**src/rtl/fir_tap_loader.sv**
```systemverilog
// fir_tap_loader
//   Shadow coefficient RAM plus load controller for the configurable FIR's
//   tap programming port. Taps are written into the shadow RAM while idle.
//   A load_start pulse disables the FIR for two cycles, re-enables it, then
//   streams all T taps (k = 0..T-1) over a valid/ready handshake and waits
//   for the FIR's completion flag. A stall watchdog aborts the load.
//
// Ports
//   clk, reset             : clock, asynchronous active-high reset
//   coef_wr_addr/data/valid: shadow RAM write request
//   coef_wr_ready          : high in IDLE only (state decode)
//   load_start             : request to (re)program the FIR, IDLE only
//   busy / done / error    : load in progress / success pulse / sticky timeout
//   fir_enable             : FIR enable line
//   tap_dout/_valid/_ready : tap stream to the FIR
//   tap_dout_done          : FIR reports all taps received
module fir_tap_loader #(
  parameter int unsigned G_NUM_STAGES_LOG2  = 2,
  parameter int unsigned G_STAGE_DEPTH_LOG2 = 2,
  parameter int unsigned G_TAP_WIDTH        = 16,
  parameter int unsigned G_TIMEOUT          = 1024
) (
  input  logic                                           clk,
  input  logic                                           reset,
  input  logic [G_NUM_STAGES_LOG2+G_STAGE_DEPTH_LOG2-1:0] coef_wr_addr,
  input  logic [G_TAP_WIDTH-1:0]                         coef_wr_data,
  input  logic                                           coef_wr_valid,
  output logic                                           coef_wr_ready,
  input  logic                                           load_start,
  output logic                                           busy,
  output logic                                           done,
  output logic                                           error,
  output logic                                           fir_enable,
  output logic [G_TAP_WIDTH-1:0]                         tap_dout,
  output logic                                           tap_dout_valid,
  input  logic                                           tap_dout_ready,
  input  logic                                           tap_dout_done
);

  localparam int unsigned A  = G_NUM_STAGES_LOG2 + G_STAGE_DEPTH_LOG2;
  localparam int unsigned T  = 1 << A;
  localparam int unsigned TW = $clog2(G_TIMEOUT + 1);

  typedef enum logic [1:0] {
    S_IDLE,
    S_DISABLE,
    S_STREAM,
    S_WAIT_DONE
  } state_t;

  state_t                 state_q, state_d;
  logic [A-1:0]           k_q, k_d;
  logic                   dis_q, dis_d;
  logic [TW-1:0]          tmo_q, tmo_d;
  logic                   busy_q, busy_d;
  logic                   done_q, done_d;
  logic                   error_q, error_d;
  logic                   en_q, en_d;
  logic                   valid_q, valid_d;
  logic [G_TAP_WIDTH-1:0] dout_q, dout_d;
  logic                   timeout;

  logic [G_TAP_WIDTH-1:0] ram_q [T];

  assign coef_wr_ready  = (state_q == S_IDLE);
  assign busy           = busy_q;
  assign done           = done_q;
  assign error          = error_q;
  assign fir_enable     = en_q;
  assign tap_dout       = dout_q;
  assign tap_dout_valid = valid_q;

  // Shadow RAM: no reset, contents survive reset and aborted loads.
  always_ff @(posedge clk) begin
    if (coef_wr_valid && (state_q == S_IDLE)) begin
      ram_q[coef_wr_addr] <= coef_wr_data;
    end
  end

  always_comb begin
    state_d = state_q;
    k_d     = k_q;
    dis_d   = dis_q;
    tmo_d   = tmo_q;
    busy_d  = busy_q;
    done_d  = 1'b0;
    error_d = error_q;
    en_d    = en_q;
    valid_d = valid_q;
    dout_d  = dout_q;
    timeout = 1'b0;

    unique case (state_q)
      S_IDLE: begin
        if (load_start) begin
          state_d = S_DISABLE;
          busy_d  = 1'b1;
          en_d    = 1'b0;
          error_d = 1'b0;
          k_d     = '0;
          dis_d   = 1'b0;
          tmo_d   = '0;
        end
      end

      S_DISABLE: begin
        en_d = 1'b0;
        if (!dis_q) begin
          dis_d = 1'b1;
        end else begin
          // Second disable cycle: read of tap 0 lands in the output register.
          state_d = S_STREAM;
          dis_d   = 1'b0;
          en_d    = 1'b1;
          valid_d = 1'b1;
          dout_d  = ram_q[k_q];
          tmo_d   = '0;
        end
      end

      S_STREAM: begin
        if (valid_q && tap_dout_ready) begin
          tmo_d = '0;
          if (k_q == A'(T - 1)) begin
            valid_d = 1'b0;
            state_d = S_WAIT_DONE;
          end else begin
            // Next tap is read straight into the output register on the
            // accepting edge, so back-to-back beats have no bubble.
            k_d    = k_q + A'(1);
            dout_d = ram_q[k_q + A'(1)];
          end
        end else begin
          timeout = (tmo_q == TW'(G_TIMEOUT - 1));
          tmo_d   = tmo_q + TW'(1);
        end
      end

      S_WAIT_DONE: begin
        if (tap_dout_done) begin
          done_d  = 1'b1;
          busy_d  = 1'b0;
          state_d = S_IDLE;
        end else begin
          timeout = (tmo_q == TW'(G_TIMEOUT - 1));
          tmo_d   = tmo_q + TW'(1);
        end
      end

      default: state_d = S_IDLE;
    endcase

    if (timeout) begin
      error_d = 1'b1;
      en_d    = 1'b0;
      valid_d = 1'b0;
      busy_d  = 1'b0;
      tmo_d   = '0;
      state_d = S_IDLE;
    end
  end

  always_ff @(posedge clk or posedge reset) begin
    if (reset) begin
      state_q <= S_IDLE;
      k_q     <= '0;
      dis_q   <= 1'b0;
      tmo_q   <= '0;
      busy_q  <= 1'b0;
      done_q  <= 1'b0;
      error_q <= 1'b0;
      en_q    <= 1'b0;
      valid_q <= 1'b0;
      dout_q  <= '0;
    end else begin
      state_q <= state_d;
      k_q     <= k_d;
      dis_q   <= dis_d;
      tmo_q   <= tmo_d;
      busy_q  <= busy_d;
      done_q  <= done_d;
      error_q <= error_d;
      en_q    <= en_d;
      valid_q <= valid_d;
      dout_q  <= dout_d;
    end
  end

endmodule

```
**config.mk**
```make
export PLATFORM = asap7
export DESIGN_NAME = fir_tap_loader
export DESIGN_NICKNAME = d
export VERILOG_FILES = /design/src/rtl/fir_tap_loader.sv
export SDC_FILE = /design/constraint.sdc
export NUM_CORES = 1
export LEC_CHECK = 0
export BUFFER_PORTS_ARGS = -buffer_cell BUFx2_ASAP7_75t_R
export CAP_MARGIN = 30
export CORE_AREA = 0.5 0.5 21.7 21.9
export CORNER = WC
export DETAILED_ROUTE_END_ITERATION = 16
export DIE_AREA = 0 0 22.2 22.4
export GPL_TIMING_DRIVEN = 1
export PLACE_DENSITY_LB_ADDON = 0.15
export SLEW_MARGIN = 20
export SYNTH_ARGS = -nofsm -noshare
export SYNTH_HDL_FRONTEND = slang
export SYNTH_SLANG_ARGS = --single-unit
export TNS_END_PERCENT = 30
```
**constraint.sdc**
```tcl
# times in ps, capacitances in fF
create_clock -name clk -period 1530 [get_ports clk]
set_clock_uncertainty 15 [all_clocks]
set_input_delay 306 -clock clk [delete_from_list [all_inputs] [get_ports clk]]
set_output_delay 306 -clock clk [all_outputs]
set_load 1 [all_outputs]
```
==> flow_metrics.tcl <==
set metrics [dict create \
    wl_m3_um 2942 \
    routedWlPerCell_um 2.977 \
    multiInputGateArea_sq_um 130.6 \
    grt_pass1_vias 15290 \
    synth_warnings 1 \
    core_area_sq_um 450.4 \
    cts_tree "built" \
    path_cells "BUFx3 > INVx2 > AND2x2 > OA211x2 > OR4x1 > AO32x1 > AOI21x1" \
    finalCriticalPeriod_ps 787.1 \
    ys_seq_area_frac 0.3745 \
    grt.overflow.total 0 \
    worstMarginPinSlew_ps 271.3 \
    vias 17990 \
    drt_first_pass_iters 4 \
    grt_pass1_wl_um 9005 \
    ys_seq_elements 295 \
    drt_iter0_drc 523 \
    vias_per_cell 8.685 \
    area_growth_pct 3.761 \
    drc 0 \
    seqPwrFrac 0.412 \
    synthFlopType "DFFHQNx1" \
    numCtsBuffers 18 \
    grt.total_usage 0.1462 \
    syn_inst 1920 \
    wl_m2_um 2362 \
    internal-power_mw 0.6693 \
    nNetsFinal 1927 \
    antenna_cells 0 \
    root_buffer "BUFx8" \
    hold_ws_ps 67.34 \
    grt_max_degree 81 \
    maxSlewHeadroom 0.1523 \
    cp.required_ps 1600 \
    synth.avg_cell_area_sq_um 0.1244 \
    fin_ws_ps 742.9 \
    endpoint_kind "register" \
    fillCellCount 2398 \
    ioPinCount 48 \
    cts_resized 0 \
    final_common_cell "AO21x1" \
    clk_pin_slew_ps 25 \
    port_buffers 47 \
    synthArstFlopShare 0.1322 \
    drive_above_1_share 0.2938 \
    routed_wl_um 6165 \
    synth.top_cell.area_share 0.3126 \
    synth_cell_types 45 \
    arrival_ps 857 \
    final_cell_mix "AO21x1 (278), DFFHQNx1 (256), NAND2x1 (230)" \
    cp_num_buf_inv 2 \
    dp_hpwl_um 3859 \
    path_class "register to register" \
    slowest_delay_ps 158 \
    place_congestion 0.5831 \
    cts_buffer_depth 3 \
    fp.dieW_um 22.20 \
    netlist_top_cells_area "DFFHQNx1 (31%), AO21x1 (10%), NAND2x1 (8.4%)" \
    placementRows 79 \
    holdBufCountCts 0 \
    route.m4.wl_um 776 \
    p_per_area_nw_per_um2 4044 \
    post-cts-setup-buffers 0 \
    clock_latency_ps 126 \
    status "finished clean" \
    regArea_sq_um 89.43 \
    final.setup.tns_ps 0 \
    hold_class "register to register" \
    timing.fmax_ghz 1.271 \
    grt_setup_unrepaired "no" \
    cp_slowest_cell "DFFASRHQNx1" \
    combinationalPowerShare 0.443 \
    finalMaxSlewViolations 0 \
    power_mw 1.002 \
    clock_sinks 295 \
    p_clk_frac 0.145 \
    ir_worst_vdd_mv 2.180 \
    synth_top_cell_by_area "DFFHQNx1" \
    setup_viol 0 \
    path_max_fanout 33 \
    critical_path.top_delay_family "buffers and inverters" \
    power_switching_mw 0.3296 \
    hold_viol 0 \
    dieHeight_um 22.40 \
    place_ws_ps 709.4 \
    dieArea_sq_um 497.3 \
    p_leak_nw 2854 \
    htreeDepth 1 \
    ant_nets 0 \
    max_cap_violations 0 \
    start_util 0.5302 \
    finalCritPeriodShare 0.5144 \
    syn-cell-area_sq_um 238.8 \
    swShare 0.3290 \
    crit_path_start_kind "register" \
]
synth_stat cells, types with 14 or more instances:
cell type and count:
NAND2x1 230, AO221x1 28, AND2x2 121, AO32x1 19, OA21x2 148, OAI21x1 15, BUFx2 156, OA22x2 22
AOI221x1 14, AO22x1 22, OA211x2 119, OR3x1 59, INVx1 133, DFFHQNx1 256, NOR2x1 139, AO21x1 278
DFFASRHQNx1 39, AND3x1 35
sequential cells by signal, indices dropped and copies added, names as in the netlist:
name,count
busy,1
dis_q,1
done,1
error,1
fir_enable,1
k_q,4
ram_q,256
state_q,2
tap_dout,16
tap_dout_valid,1
tmo_q,11
cells by family (layout without fill, tap and decap cells):
| group | Yosys count | in the layout | share of synthesized area |
|---|---|---|---|
| other | 1 | 39 | 0.0001832 |
| flip-flops | 295 | 295 | 0.3745 |
| AND/OR/NAND/NOR | 621 | 621 | 0.2309 |
| AO/OA/AOI/OAI | 698 | 698 | 0.3139 |
| buffers and inverters | 302 | 257 | 0.07846 |
| XOR/XNOR | 3 | 3 | 0.002015 |
final cells by class:
class                   count  area share
clock buffers              29     0.03019
multi-input cells        1322      0.5270
repair buffers             90     0.03107
tie cells                  39    0.006885
clock inverters             3    0.001000
flip-flops and latches    295      0.3610
well taps                 158     0.01860
inverters                 135     0.02430
power by group through the flow:
stage / Clock (mW) / Sequential (mW) / Combinational, mW
3_5_place_dp: 0 / 0.417 / 0.437
6_report: 0.146 / 0.413 / 0.443
5_1_grt: 0.151 / 0.418 / 0.462
4_1_cts: 0.146 / 0.412 / 0.438
2_1_floorplan: 0 / 0.404 / 0.400
3_3_place_gp: 0 / 0.418 / 0.431
metrics by stage:
step,instance area (sq um),util,instances
2_1_floorplan,240.4,-,1958
3_3_place_gp,238.7,0.5301,2033
3_5_place_dp,239.4,0.5315,2037
4_1_cts,247.1,0.5487,2069
5_1_grt,247.8,0.5501,2071
6_report,247.8,0.5501,2071
layer usage:
metal | up-vias | part of all wire | global-route usage
M7 | - | 0 | 0
M6 | 0 | 0.00016 | 0
M5 | 2 | 0.013 | 0.01636
M4 | 99 | 0.13 | 0.02668
M3 | 1293 | 0.48 | 0.2920
M2 | 10050 | 0.38 | 0.3787
M1 | 6542 | - | -
path summary, 6_finish.rpt:
kind	startpoint	end	slack, ps	cells past startpoint
worst max-delay path	k_q[2]$_DFFE_PP0P_	tap_dout[3]$_DFFE_PP0P_	743	7
worst min-delay path	error$_DFFE_PP0P_	error$_DFFE_PP0P_	67	1
worst max register to register	k_q[2]$_DFFE_PP0P_	tap_dout[3]$_DFFE_PP0P_	743	7
worst min register to register	error$_DFFE_PP0P_	error$_DFFE_PP0P_	67	1
max in group asynchronous	reset	tap_dout_valid$_DFFE_PP0P_	1122	3
min in group asynchronous	reset	tap_dout[2]$_DFFE_PP0P_	203	2
(Power assumes the default switching activity.)
